--- src/rtl/cmd_arbiter.sv ---
// Command sequencer: buffers UART command bytes, arbitrates them against button
// presses, drives stopwatch/watch control pulses and returns an acknowledge byte.
module cmd_arbiter #(
  parameter int FIFO_DEPTH = 4,
  parameter bit ACK_EN     = 1'b1
) (
  input  logic       clk,
  input  logic       rst,
  input  logic [7:0] rx_data,
  input  logic       rx_done,
  input  logic       btn_L,
  input  logic       btn_R,
  input  logic       btn_D,
  input  logic       btn_U,
  input  logic [1:0] sw_mode,
  input  logic       tx_busy,
  output logic [7:0] tx_data,
  output logic       tx_start,
  output logic       sw_run,
  output logic       sw_clear,
  output logic       w_inc_hour,
  output logic       w_inc_min,
  output logic       w_inc_sec,
  output logic [3:0] led,
  output logic [1:0] fsm_state
);

  localparam int AW = $clog2(FIFO_DEPTH);
  localparam logic [AW:0] FULL_CNT = (AW+1)'(FIFO_DEPTH);

  localparam logic [7:0] CMD_RUN   = 8'h52;
  localparam logic [7:0] CMD_CLEAR = 8'h43;
  localparam logic [7:0] CMD_HOUR  = 8'h48;
  localparam logic [7:0] CMD_MIN   = 8'h4D;
  localparam logic [7:0] CMD_SEC   = 8'h53;
  localparam logic [7:0] ACK_BAD   = 8'h3F;

  typedef enum logic [1:0] {IDLE, DISPATCH, ACK_WAIT, ACK_SEND} state_t;

  state_t         state, state_nx;
  logic [7:0]     mem [FIFO_DEPTH];
  logic [AW-1:0]  wr_ptr, rd_ptr;
  logic [AW:0]    count;
  logic           overflow;
  logic [7:0]     cmd_reg;

  logic any_btn, fifo_empty, fifo_full, push_req, push, pop;
  logic sw_tgt, dispatching, cmd_valid;
  logic cmd_run, cmd_clr, cmd_hour, cmd_min, cmd_sec;
  logic btn_run, btn_clr, btn_hour, btn_min, btn_sec;

  assign any_btn    = btn_L | btn_R | btn_D | btn_U;
  assign fifo_empty = (count == '0);
  assign fifo_full  = (count == FULL_CNT);
  assign push_req   = rx_done & sw_mode[1];
  // Buttons always win the IDLE slot; the FIFO head waits for a quiet cycle.
  assign pop        = (state == IDLE) & ~any_btn & ~fifo_empty;
  assign push       = push_req & (~fifo_full | pop);

  always_ff @(posedge clk) begin
    if (push) mem[wr_ptr] <= rx_data;
  end

  always_ff @(posedge clk) begin
    if (rst) begin
      wr_ptr   <= '0;
      rd_ptr   <= '0;
      count    <= '0;
      overflow <= 1'b0;
      cmd_reg  <= 8'h00;
    end else begin
      if (push) wr_ptr <= wr_ptr + AW'(1);
      if (pop) begin
        rd_ptr  <= rd_ptr + AW'(1);
        cmd_reg <= mem[rd_ptr];
      end
      case ({push, pop})
        2'b10:   count <= count + (AW+1)'(1);
        2'b01:   count <= count - (AW+1)'(1);
        default: count <= count;
      endcase
      if (push_req && !push) overflow <= 1'b1;
    end
  end

  always_ff @(posedge clk) begin
    if (rst) state <= IDLE;
    else     state <= state_nx;
  end

  always_comb begin
    state_nx = state;
    case (state)
      IDLE:     if (pop) state_nx = DISPATCH;
      DISPATCH: state_nx = ACK_EN ? ACK_WAIT : IDLE;
      ACK_WAIT: if (!tx_busy) state_nx = ACK_SEND;
      ACK_SEND: state_nx = IDLE;
      default:  state_nx = IDLE;
    endcase
  end

  // Target is sampled per command at decode time, not when the byte arrived.
  always_comb begin
    sw_tgt      = ~sw_mode[0];
    dispatching = (state == DISPATCH);
    cmd_valid   = sw_tgt ? (cmd_reg == CMD_RUN || cmd_reg == CMD_CLEAR)
                         : (cmd_reg == CMD_HOUR || cmd_reg == CMD_MIN || cmd_reg == CMD_SEC);
    cmd_run     = dispatching &  sw_tgt & (cmd_reg == CMD_RUN);
    cmd_clr     = dispatching &  sw_tgt & (cmd_reg == CMD_CLEAR);
    cmd_hour    = dispatching & ~sw_tgt & (cmd_reg == CMD_HOUR);
    cmd_min     = dispatching & ~sw_tgt & (cmd_reg == CMD_MIN);
    cmd_sec     = dispatching & ~sw_tgt & (cmd_reg == CMD_SEC);
    btn_run     =  sw_tgt & btn_R;
    btn_clr     =  sw_tgt & btn_L;
    btn_hour    = ~sw_tgt & btn_U;
    btn_min     = ~sw_tgt & btn_D;
    btn_sec     = ~sw_tgt & btn_L;
  end

  // Simultaneous button and UART toggles collapse into one toggle.
  always_ff @(posedge clk) begin
    if (rst) begin
      sw_run     <= 1'b0;
      sw_clear   <= 1'b0;
      w_inc_hour <= 1'b0;
      w_inc_min  <= 1'b0;
      w_inc_sec  <= 1'b0;
      tx_start   <= 1'b0;
      tx_data    <= 8'h00;
    end else begin
      sw_run     <= sw_run ^ (btn_run | cmd_run);
      sw_clear   <= (btn_clr | cmd_clr) & ~sw_run;
      w_inc_hour <= btn_hour | cmd_hour;
      w_inc_min  <= btn_min | cmd_min;
      w_inc_sec  <= btn_sec | cmd_sec;
      tx_start   <= (state == ACK_SEND);
      if (dispatching) tx_data <= cmd_valid ? cmd_reg : ACK_BAD;
    end
  end

  assign led       = {overflow, (state == ACK_WAIT) || (state == ACK_SEND), ~fifo_empty, sw_run};
  assign fsm_state = state;

endmodule

--- config.mk ---
export PLATFORM = ihp-sg13g2
export DESIGN_NAME = cmd_arbiter
export DESIGN_NICKNAME = d
export VERILOG_FILES = /design/src/rtl/cmd_arbiter.sv
export SDC_FILE = /design/constraint.sdc
export NUM_CORES = 1
export LEC_CHECK = 0
export BUFFER_PORTS_ARGS = -buffer_cell sg13g2_buf_2
export CORE_UTILIZATION = 45
export DETAILED_ROUTE_END_ITERATION = 8
export PLACE_DENSITY = 0.68
export SLEW_MARGIN = 20
export SYNTH_ARGS = -nofsm -noshare
export SYNTH_HDL_FRONTEND = slang
export SYNTH_SLANG_ARGS = --single-unit
--- constraint.sdc ---
create_clock -name clk -period 1.5 [get_ports clk]
set_input_delay 0.075 -clock clk [delete_from_list [all_inputs] [get_ports clk]]
set_output_delay 0.075 -clock clk [all_outputs]
set_load 0.02 [all_outputs]
---- After elaboration in Yosys (flattened, before gate mapping) ----
Memory sizes are Yosys's and may differ from the RTL's. A register that Yosys moved wholly into a read port is not among the register bits.
Cells that the tools add are included.
word-level totals
  register bits after elaboration ......... 24
  memory bits (writable) .................. 32
  input bits .............................. 18
  logic and storage cells ................. 80
  memories kept ........................... 1
memory list
  memory  words  bits a word  rd ports  clocked after memory_dff  wr ports  line  RTL
  mem     4      8            1         1                         1         41    logic [7:0] mem [FIFO_DEPTH];
operators by class
  add/sub/neg operators ................... 4
  equal/unequal tests ..................... 13
  multiplexer cells ....................... 8
  bitwise gates (word level) .............. 32
  reduce and logical (&&, ||, !) cells .... 10
operator list
  kind                                                                 count
  8-bit by 7-bit == test with 1-bit output (second input constant)     5
  1-bit bitwise AND                                                    17
  1-bit OR                                                             9
  8-bit two-way mux                                                    1
  2-bit one-hot mux with 4 select lines                                1
  2-bit == test (second input constant)                                3
  3-bit one-hot mux with 2 select lines                                1
  1-bit inverter                                                       5
  2-bit by 1-bit adder with 2-bit output (second input constant)       2
  2-bit by 1-bit == test with 1-bit output (second input constant)     2
  1-bit logical OR                                                     4
  2-bit two-way mux                                                    2
  2-bit inequality test (second input constant)                        2
  3-bit by 1-bit adder with 3-bit output (second input constant)       1
  3-bit == test (second input constant)                                1
  3-bit logical NOT                                                    1
  1-bit two-way mux                                                    3
  3-bit by 1-bit subtractor with 3-bit output (second input constant)  1
  2-bit logical NOT                                                    1
  2-bit AND reduction                                                  1
  2-bit nonzero test                                                   1
  1-bit logical AND                                                    1
  1-bit logical NOT                                                    1
  1-bit bitwise XOR                                                    1

---- Logic depth before layout (Yosys ltp) ----
Gate-level depths: netlist of run 1.
  depth in word-level cells ............... 10
  depth in mapped cells ................... 5

---- Worst setup path before layout of run 1 ----
No wires, ideal clock.
  kind .................................... flip-flop to flip-flop
  start point ............................. register state[1], in the netlist fsm_state[1]
  end point ............................... memory mem[3][0]
  setup time .............................. 0.122 ns
  data arrival time ....................... 1.072 ns
  data required time ...................... 1.378 ns
  setup slack ............................. 0.307 ns
  cell stages (with the launch flop) ...... 5
  buffers on the path ..................... 0
  cell sequence ........................... dfrbpq_1 -> nor4_2 -> nand2_2 -> a21oi_2 -> mux2_1
between the ends
  cells in the longest elaborated chain, start to end .. 7
RTL lines
  item                                     line  RTL
  from (decl)                              40    state_t state, state_nx;
  from (signal assigned)                   88    else state <= state_nx;
  2-bit logical NOT                        57    assign pop = (state == IDLE) & ~any_btn & ~fifo_empty;
  1-bit bitwise AND (2 in series)          57
  1-bit OR                                 58    assign push = push_req & (~fifo_full | pop);
  1-bit bitwise AND                        58
  1-bit two-way mux                        61    if (push) mem[wr_ptr] <= rx_data;
  1-bit two-way mux (not written as such)  61
  to (decl)                                41
Every way passes these cells.

---- Final worst setup path of run 1 ----
  start point ............................. register state[0], in the netlist fsm_state[0]
  end point ............................... register state[0], in the netlist fsm_state[0]
between the ends
  cells in the longest elaborated chain, start to end .. 5
  elaborated cells between the ends (all ways) .. 10
  classes of those cells .................. eq/ne (5); mux (1); bitwise (2); reduce/logical (2)
RTL lines
  item                                    line
  2-bit logical NOT                       57, 93
  1-bit bitwise AND (2 in series)         57
  2-bit inequality test (no source line)  n/a
  2-bit AND reduction (no source line)    n/a
Parallel ways exist; a longest one is shown, timed or not.
A chain may end at the register's enable or synchronous reset.

==> summary.txt, run 1 <==
Status - finished, violations left
Violated checks - max-fanout violations
Num Clock Sinks - 63
GP Congestion - 0.4710
Vias in the first global route - 2490
Die width - 147.5 um
GRT overflow - 0
Clock Latency Late Sink - 0.33 ns
Vias - 2372
Rows - 29
Max_cap viols - 0
Hold path endpoint - sw_run$_SDFF_PP0_
P_leak - 361.9 nW
Largest register FFs - 32
RR Startpoint - fsm_state[0]$_SDFFE_PP0P_
Setup slack after placement - 0.2262 ns
Via-per-instance ratio - 5.621
GRT Util Overall - 0.06381
Area grow syn2layout - 24.71%
Final Setup Violations - 0
Share of layout cells above drive strength 1 - 0.1422
Die area - 0.02175 mm^2
Starting density of the core - 0.4643
CTS Buffer Depth - 2
CTS H-Tree Depth - 4
First-pass GRT wire length - 15540 um
CP arrival - 1.59 ns
IO Count - 38
Clock-pin slew on the worst setup and hold paths - 0.03 ns
Worst reg2reg endpoint - fsm_state[0]$_SDFFE_PP0P_
Post-DP HPWL - 7033 um
Final Cycle Share - 0.9178
Max Clk Rate - 726.4 MHz
Placed insts - 390
Worst r2r path cells - 5
# Taps - 0
Die Y - 147.5 um
Final Hold Viols - 0
PortBufs - 36
Post-Syn Instances - 291
CP Max Fanout - 8
Root Buffer - buf_4
RSZ-0062 raised after global routing - no
Largest net degree at the start of global routing - 17
Worst Hold Class - input port to register
Slowest CP cell - dlygate4sd3_1
Max-fanout violation count - 1
CORE AREA - 0.01226 mm^2
Peak supply drop - 6241 uV
Initial antenna violation count - 0
DRC - 0
CP Cell Sequence - nor4_2, and3_1, a21oi_1, nor3_1, dlygate4sd3_1
Primary FF master, synth - dfrbpq_1
Count of nets after finishing - 441
Post-synthesis sequential area ratio - 0.5422
CTS Buf Count - 17
CP startpoint kind - register
Syn Area/Cell - 19.56 um^2
Critical Path RT - 1.71 ns
Slew headroom - 0.8389
TritonRoute pass-1 iters - 4
Synth Cell Area - 0.005692 mm^2
R2R Setup Slk - 0.12 ns
Post-Layout Cell Count - 422
Slew Limit Fails - 0
Final Routed Wirelength - 9450 um
CP Capture Type - register
Most frequent cells in the layout - dfrbpq_1 (63), tiehi (63), buf_2 (37), mux2_1 (34), a21oi_1 (29)
Setup bufs post-CTS - 0
Initial drt markers - 157
Wire per inst - 22.39 um
Pwr Density - 620.8 mW/mm^2
Yosys reg bits - 63
Ant diodes - 0
CTS tree - built
Crit Path Category - register to register
Remaining antenna violation count after routing - 0
Final worst clock skew - 0.003054 ns
Synth unique cells - 34
Setup ws final - 0.1233 ns
Setup TNS - 0 ns
Tmin final - 1.377 ns
Total Power - 0.004406 W
HP Start - btn_R
Yosys warns - 1
Max incr delay on CP - 0.38 ns
Least-Margin Pin Slew - 0.4040 ns
Hold path cells - 5
==> metal layers <==
metal   GRT usage  vias to the layer above  wire (um)
Metal1          -                     1297          -
Metal5          0                        -          0
Metal4   0.001060                        0        226
Metal3    0.09674                       42       4074
Metal2     0.1656                     1033       5149
==> what timing repair did <==
item | CTS | global route
gates resized for setup | 0 | 1
hold buffers | 14 | 0
setup endpoints to repair | 0 | 1
endpoints found under the hold margin | 37 | 0
==> through the flow <==
stage               utilization  area (um^2)  hold WS, ns
detailed placement       0.5276         6468       0.2634
CTS                      0.5787         7094      0.06424
floorplan                     -         6142       0.1695
global placement         0.5276         6468       0.2569
finish                   0.5790         7098      0.07207
global route             0.5790         7098      0.08354
==> cell usage after synthesis (4+ instances only) <==
library cell  count  area [um^2]
dfrbpq_1         63         3086
mux2_1           34        616.9
a21oi_1          29        263.1
nand2_1          20        145.2
nor2_1           18        130.6
o21ai_1          17        154.2
buf_1            13        94.35
nor3_1           11        99.79
nand3_1          10        90.72
inv_1             9        48.99
nor2b_1           9        81.65
mux4_1            8        304.8
nand4_1           6        65.32
buf_2             5        45.36
and2_1            4        36.29
and3_1            4        50.80
nand2b_1          4        36.29
==> worst max-delay path, delay by kind of cell (launching register included) <==
kind	cells	cell delay, ns
compound gates	1	0.05
buf+inv	1	0.38
flops	1	0.24
simple gates	3	0.58
==> report_power, final <==
part / internal, W / switching, W
clock: 0.000803 / 0.000461
combinational: 0.000237 / 0.000133
sequential: 0.00267 / 0.000105
total: 0.00371 / 0.000699
==> layout make-up <==
class | instances | area (um^2)
clock buffer | 17 | 391.9
clock inverter | 1 | 5.443
fill | 661 | 5162
inverter | 9 | 48.99
multi-input combinational | 199 | 2406
sequential | 63 | 3086
tie | 64 | 464.5
timing repair buffer | 69 | 694.9
==> cell families after synthesis <==
kind of cell | after synthesis | share of synthesized area
muxes | 42 | 0.1619
buffers and inverters | 27 | 0.03315
AOI/OAI and AO/OA | 52 | 0.08669
DFF | 63 | 0.5422
other | 2 | 0.002550
xor gates and xnor gates | 3 | 0.007651
and+or+nand+nor | 102 | 0.1658
==> worst max path at each step <==
stage	from	to	cells past startpoint
global route	fsm_state[0]$_SDFFE_PP0P_	fsm_state[0]$_SDFFE_PP0P_	5
detailed placement	fsm_state[0]$_SDFFE_PP0P_	mem[2][4]$_DFFE_PP_	5
CTS	fsm_state[1]$_SDFFE_PP0P_	sw_clear$_SDFF_PP0_	6
floorplan	fsm_state[1]$_SDFFE_PP0P_	mem[3][0]$_DFFE_PP_	4
finish	fsm_state[0]$_SDFFE_PP0P_	fsm_state[0]$_SDFFE_PP0P_	5
global placement	fsm_state[0]$_SDFFE_PP0P_	mem[2][4]$_DFFE_PP_	5
Note: power is estimated with default switching activity, not from simulation.
==> run 2: changes to the inputs <==
--- a/config.mk
+++ b/config.mk
@@ -5,10 +5,14 @@
 export SDC_FILE = /design/constraint.sdc
 export NUM_CORES = 1
 export LEC_CHECK = 0
+export ABC_CLOCK_PERIOD_IN_PS = 1500
 export BUFFER_PORTS_ARGS = -buffer_cell sg13g2_buf_2
+export CELL_PAD_IN_SITES_DETAIL_PLACEMENT = 0
+export CELL_PAD_IN_SITES_GLOBAL_PLACEMENT = 1
 export CORE_UTILIZATION = 45
 export DETAILED_ROUTE_END_ITERATION = 8
-export PLACE_DENSITY = 0.68
+export PLACE_DENSITY = 0.79
+export SKIP_LAST_GASP = 1
 export SLEW_MARGIN = 20
 export SYNTH_ARGS = -nofsm -noshare
 export SYNTH_HDL_FRONTEND = slang
==> summary.txt, run 2 (synthesis results as in run 1) <==
Root Buffer - buf_4
Pwr Density - 617.6 mW/mm^2
Largest net degree at the start of global routing - 17
Metal3 Wirelength - 4318 um
PortBufs - 36
Status - finished, violations left
Clock share of power - 0.286
HP Start - btn_R
Routed Metal4 length - 40 um
Min Hold Slack - 0.05947 ns
Final Hold Viols - 0
Area grow syn2layout - 25.28%
Flop pwr share - 0.628
Sw Share - 0.1575
Cell depth of the worst setup path - 5
Initial drt markers - 131
Crit Path Category - register to register
GP Congestion - 0.4639
Count of nets after finishing - 443
CTS Buffer Depth - 2
Final Setup Violations - 0
Sw power - 0.0006937 W
RR Startpoint - fsm_state[0]$_SDFFE_PP0P_
Violated checks - max-fanout violations
CORE AREA - 0.01226 mm^2
GRT overflow - 0
Die area - 0.02175 mm^2
Internal Power - 0.003710 W
RSZ-0062 raised after global routing - yes
Max_cap viols - 0
Slew headroom - 0.8396
CP Cell Sequence - nor4_2, and3_1, a21oi_1, nor3_1, dlygate4sd3_1
CP arrival - 1.64 ns
Worst reg2reg endpoint - fsm_state[0]$_SDFFE_PP0P_
CP startpoint kind - register
Num Clock Sinks - 63
Worst Hold Class - input port to register
CP Capture Type - register
Max Clk Rate - 702.1 MHz
Starting density of the core - 0.4643
Peak supply drop - 10760 uV
Max incr delay on CP - 0.39 ns
Rows - 29
Via-per-instance ratio - 5.564
Setup bufs post-CTS - 0
Post-DP HPWL - 7043 um
Clock Latency Late Sink - 0.33 ns
Ant diodes - 0
Final Cycle Share - 0.9496
Max-fanout violation count - 1
DRC - 0
Remaining antenna violation count after routing - 0
Die Y - 147.5 um
Final Routed Wirelength - 9390 um
Wire per inst - 22.15 um
CP delay by family, top - simple AND/OR/NAND/NOR gates
Vias - 2359
Hold path cells - 5
First-pass GRT wire length - 15370 um
CTS Buf Count - 17
Least-Margin Pin Slew - 0.4023 ns
Tmin final - 1.424 ns
Wl on Metal2 - 5031 um
Slowest CP cell - dlygate4sd3_1
CTS H-Tree Depth - 4
Clock-pin slew on the worst setup and hold paths - 0.03 ns
Slew Limit Fails - 0
CP Max Fanout - 8
Most frequent cells in the layout - dfrbpq_1 (63), tiehi (63), buf_2 (37), mux2_1 (34), a21oi_1 (29)
Final core utilization - 0.5816
Share of layout cells above drive strength 1 - 0.1415
Vias in the first global route - 2487
Initial antenna violation count - 0
CTS tree - built
R2R Setup Slk - 0.08 ns
Uppermost layer routed - Metal4
TritonRoute pass-1 iters - 4
Final worst clock skew - 0.008000 ns
Hold path endpoint - sw_run$_SDFF_PP0_
Critical Path RT - 1.72 ns
Share of total power in combinational logic - 0.086
Filler instances - 637
P_leak - 363.1 nW
Largest register FFs - 32
Worst r2r path cells - 5
Die width - 147.5 um
# Taps - 0
IO Count - 38
GRT Util Overall - 0.06284
WP buf/inv - 1
==> run 2: changes by cell type in the layout (fill, tap and decap cells not counted) <==
| cell | before | now |
|---|---|---|
| dlygate4sd3_1 | 14 | 16 |
==> run 2: power groups by stage <==
stage          logic, W  clock network [W]  registers [W]
6_report       0.000378            0.00126        0.00277
3_5_place_dp   0.000352                  0        0.00279
2_1_floorplan  0.000274                  0        0.00276
3_3_place_gp   0.000342                  0        0.00279
5_1_grt        0.000418            0.00136        0.00279
4_1_cts        0.000379            0.00129        0.00277
==> run 2: worst max-delay path by stage <==
stage / from / endpoint / slack (ns)
4_1_cts: fsm_state[0]$_SDFFE_PP0P_ / fsm_state[0]$_SDFFE_PP0P_ / 0.11
6_report: fsm_state[0]$_SDFFE_PP0P_ / fsm_state[0]$_SDFFE_PP0P_ / 0.08
3_3_place_gp: fsm_state[0]$_SDFFE_PP0P_ / mem[0][1]$_DFFE_PP_ / 0.25
2_1_floorplan: fsm_state[1]$_SDFFE_PP0P_ / mem[3][0]$_DFFE_PP_ / 0.31
5_1_grt: fsm_state[0]$_SDFFE_PP0P_ / fsm_state[0]$_SDFFE_PP0P_ / -0.002
3_5_place_dp: fsm_state[0]$_SDFFE_PP0P_ / mem[1][0]$_DFFE_PP_ / 0.22
==> run 2: worst reg2reg max path, stage delays in order, from the launching register on <==
cell           delay, ns
dfrbpq_1            0.24
nor4_2              0.30
and3_1              0.23
a21oi_1             0.06
nor3_1              0.09
dlygate4sd3_1       0.39
==> run 2: per-stage QoR <==
| step | instances | worst slack, ns | total power [W] | cell area [um^2] | TNS [ns] |
|---|---|---|---|---|---|
| floorplan | 353 | 0.3066 | 0.003033 | 6142 | 0 |
| global placement | 390 | 0.2532 | 0.003129 | 6468 | 0 |
| detailed placement | 390 | 0.2176 | 0.003143 | 6468 | 0 |
| CTS | 424 | 0.1058 | 0.004436 | 7127 | 0 |
| global route | 424 | -0.001913 | 0.004570 | 7131 | -0.001913 |
| finish | 424 | 0.07564 | 0.004404 | 7131 | 0 |
==> run 2: timing repair <==
item,in CTS,in global routing
hold endpoints to repair,38,0
hold buffers,16,0
endpoints found under the setup margin,0,1
gates resized for setup,0,1
==> run 2: layer usage <==
metal	global-route usage	vias to the layer above
Metal5	0	-
Metal2	0.1559	1052
Metal1	-	1294
Metal3	0.1013	13
Metal4	0.0004242	0
==> run 2: final cells by class <==
cell class	count	area, um^2	area share
multi-input cells	199	2406	0.3374
flip-flops and latches	63	3086	0.4328
tie cells	64	464.5	0.06514
inverters	9	48.99	0.006870
clock inverters	1	5.443	0.0007634
clock buffers	17	391.9	0.05496
repair buffers	71	727.6	0.1020
==> run 3: changes to the inputs <==
--- a/config.mk
+++ b/config.mk
@@ -12,6 +12,7 @@
 export CORE_UTILIZATION = 45
 export DETAILED_ROUTE_END_ITERATION = 8
 export PLACE_DENSITY = 0.79
+export SETUP_SLACK_MARGIN = 0.2
 export SKIP_LAST_GASP = 1
 export SLEW_MARGIN = 20
 export SYNTH_ARGS = -nofsm -noshare
==> summary.txt, run 3 (synthesis results as in run 1) <==
Status - finished, violations left
Violated checks - max-fanout violations
Share of total power in combinational logic - 0.086
Hold path endpoint - sw_run$_SDFF_PP0_
Vias in the first global route - 2481
Post-DP HPWL - 7043 um
CP Cell Sequence - or4_2, nor2_2, o21ai_1, buf_2, mux2_1
Max incr delay on CP - 0.29 ns
Count of nets after finishing - 447
First-pass GRT wire length - 15290 um
Critical Path RT - 1.71 ns
Max_cap viols - 0
CTS tree - built
CTS Buffer Depth - 2
Final Hold Viols - 0
TritonRoute pass-1 iters - 4
Wire per inst - 21.95 um
Slew Limit Fails - 0
Initial antenna violation count - 0
Max-fanout violation count - 1
IO Count - 38
PortBufs - 36
Worst reg2reg endpoint - mem[1][1]$_DFFE_PP_
Filler instances - 640
Sw power - 0.0006930 W
# Taps - 0
CORE AREA - 0.01226 mm^2
Least-Margin Pin Slew - 0.3981 ns
Die Y - 147.5 um
Die width - 147.5 um
Num Clock Sinks - 63
Final Routed Wirelength - 9395 um
DRC - 0
Pwr Density - 614.5 mW/mm^2
Tmin final - 1.204 ns
Most frequent cells in the layout - dfrbpq_1 (63), tiehi (63), buf_2 (40), mux2_1 (34), a21oi_1 (29)
Clock Latency Late Sink - 0.33 ns
Peak supply drop - 10720 uV
Root Buffer - buf_4
Largest net degree at the start of global routing - 17
Final worst clock skew - 0.007886 ns
Max Clk Rate - 830.5 MHz
Clock share of power - 0.286
CP Capture Type - register
Initial drt markers - 121
Min Hold Slack - 0.06260 ns
CTS Buf Count - 17
Starting density of the core - 0.4643
Remaining antenna violation count after routing - 0
Flop pwr share - 0.628
HP Start - btn_R
RSZ-0062 raised after global routing - no
Rows - 29
Final Setup Violations - 0
Crit Path Category - register to register
P_leak - 360.7 nW
Crit. Startpoint - fsm_state[0]$_SDFFE_PP0P_
RR Startpoint - fsm_state[0]$_SDFFE_PP0P_
Vias - 2398
GP Congestion - 0.4639
GRT Util Overall - 0.06252
Internal Power - 0.003711 W
Largest register FFs - 32
Worst Hold Class - input port to register
Setup TNS - 0 ns
Area grow syn2layout - 25.92%
Sw Share - 0.1574
Hold path cells - 5
CTS H-Tree Depth - 4
Via-per-instance ratio - 5.603
Share of layout cells above drive strength 1 - 0.1495
Slew headroom - 0.8412
Slowest CP cell - or4_2
CP arrival - 1.41 ns
Worst r2r path cells - 5
Ant diodes - 0
GRT overflow - 0
Clock-pin slew on the worst setup and hold paths - 0.03 ns
R2R Setup Slk - 0.30 ns
CP Max Fanout - 8
Final Cycle Share - 0.8028
Die area - 0.02175 mm^2
CP startpoint kind - register
-- run 3: cell count changes in the layout (fill, tap and decap cells not counted), sizes merged --
cell and change:
buf +6, dlygate4sd3 -2
-- run 3: how the worst max path moves through the flow --
stage               slack (ns)  cells after the start                 endpoint
floorplan                 0.31                      4      mem[3][0]$_DFFE_PP_
global placement          0.25                      5      mem[0][1]$_DFFE_PP_
detailed placement        0.22                      5      mem[1][0]$_DFFE_PP_
CTS                       0.22                      4      mem[3][3]$_DFFE_PP_
global route              0.20                      8  cmd_reg[3]$_SDFFE_PP0P_
finish                    0.30                      5      mem[1][1]$_DFFE_PP_
-- run 3: metal layers --
| layer | up-vias | track usage | wire [um] |
|---|---|---|---|
| Metal1 | 1303 | - | - |
| Metal2 | 1077 | 0.1542 | 5035 |
| Metal3 | 18 | 0.1014 | 4302 |
| Metal4 | 0 | 0.0004242 | 57 |
| Metal5 | - | 0 | 0 |
-- run 3: repair_timing --
action	4_1_cts	5_1_grt
endpoints found under the setup margin	3	32
hold buffers	14	0
hold endpoints to repair	38	0
setup buffers	0	6
pin swaps	0	4
gates resized for setup	2	1
cloned	0	0
-- run 3: layout make-up --
type                    count  area, um^2  area share
multi-input cells         199        2402      0.3352
tie cells                  64       464.5     0.06481
repair buffers             75       767.5      0.1071
clock buffers              17       391.9     0.05468
clock inverters             1       5.443   0.0007595
flip-flops and latches     63        3086      0.4306
inverters                   9       48.99    0.006835
-- run 3: power by group through the flow --
stage          combinational [W]  clock, W  sequential, W
6_report                0.000379   0.00126        0.00277
5_1_grt                 0.000420   0.00136        0.00279
4_1_cts                 0.000378   0.00129        0.00277
3_5_place_dp            0.000352         0        0.00279
3_3_place_gp            0.000342         0        0.00279
2_1_floorplan           0.000274         0        0.00276
-- run 3: worst max-delay path: cells and delay by family (launching register included) --
kind	cells	cell delay, ns
AO/OA/AOI/OAI	1	0.09
buffers and inverters	1	0.16
flip-flops	1	0.24
multiplexers	1	0.17
AND/OR/NAND/NOR	2	0.42
-- run 3: stage by stage --
step	power (W)	instance area (um^2)	cells	utilization	setup slack, ns
2_1_floorplan	0.003033	6142	353	-	0.3066
3_3_place_gp	0.003129	6468	390	0.5276	0.2532
3_5_place_dp	0.003143	6468	390	0.5276	0.2176
4_1_cts	0.004436	7098	422	0.5790	0.2185
5_1_grt	0.004571	7167	428	0.5846	0.2022
6_report	0.004404	7167	428	0.5846	0.2958
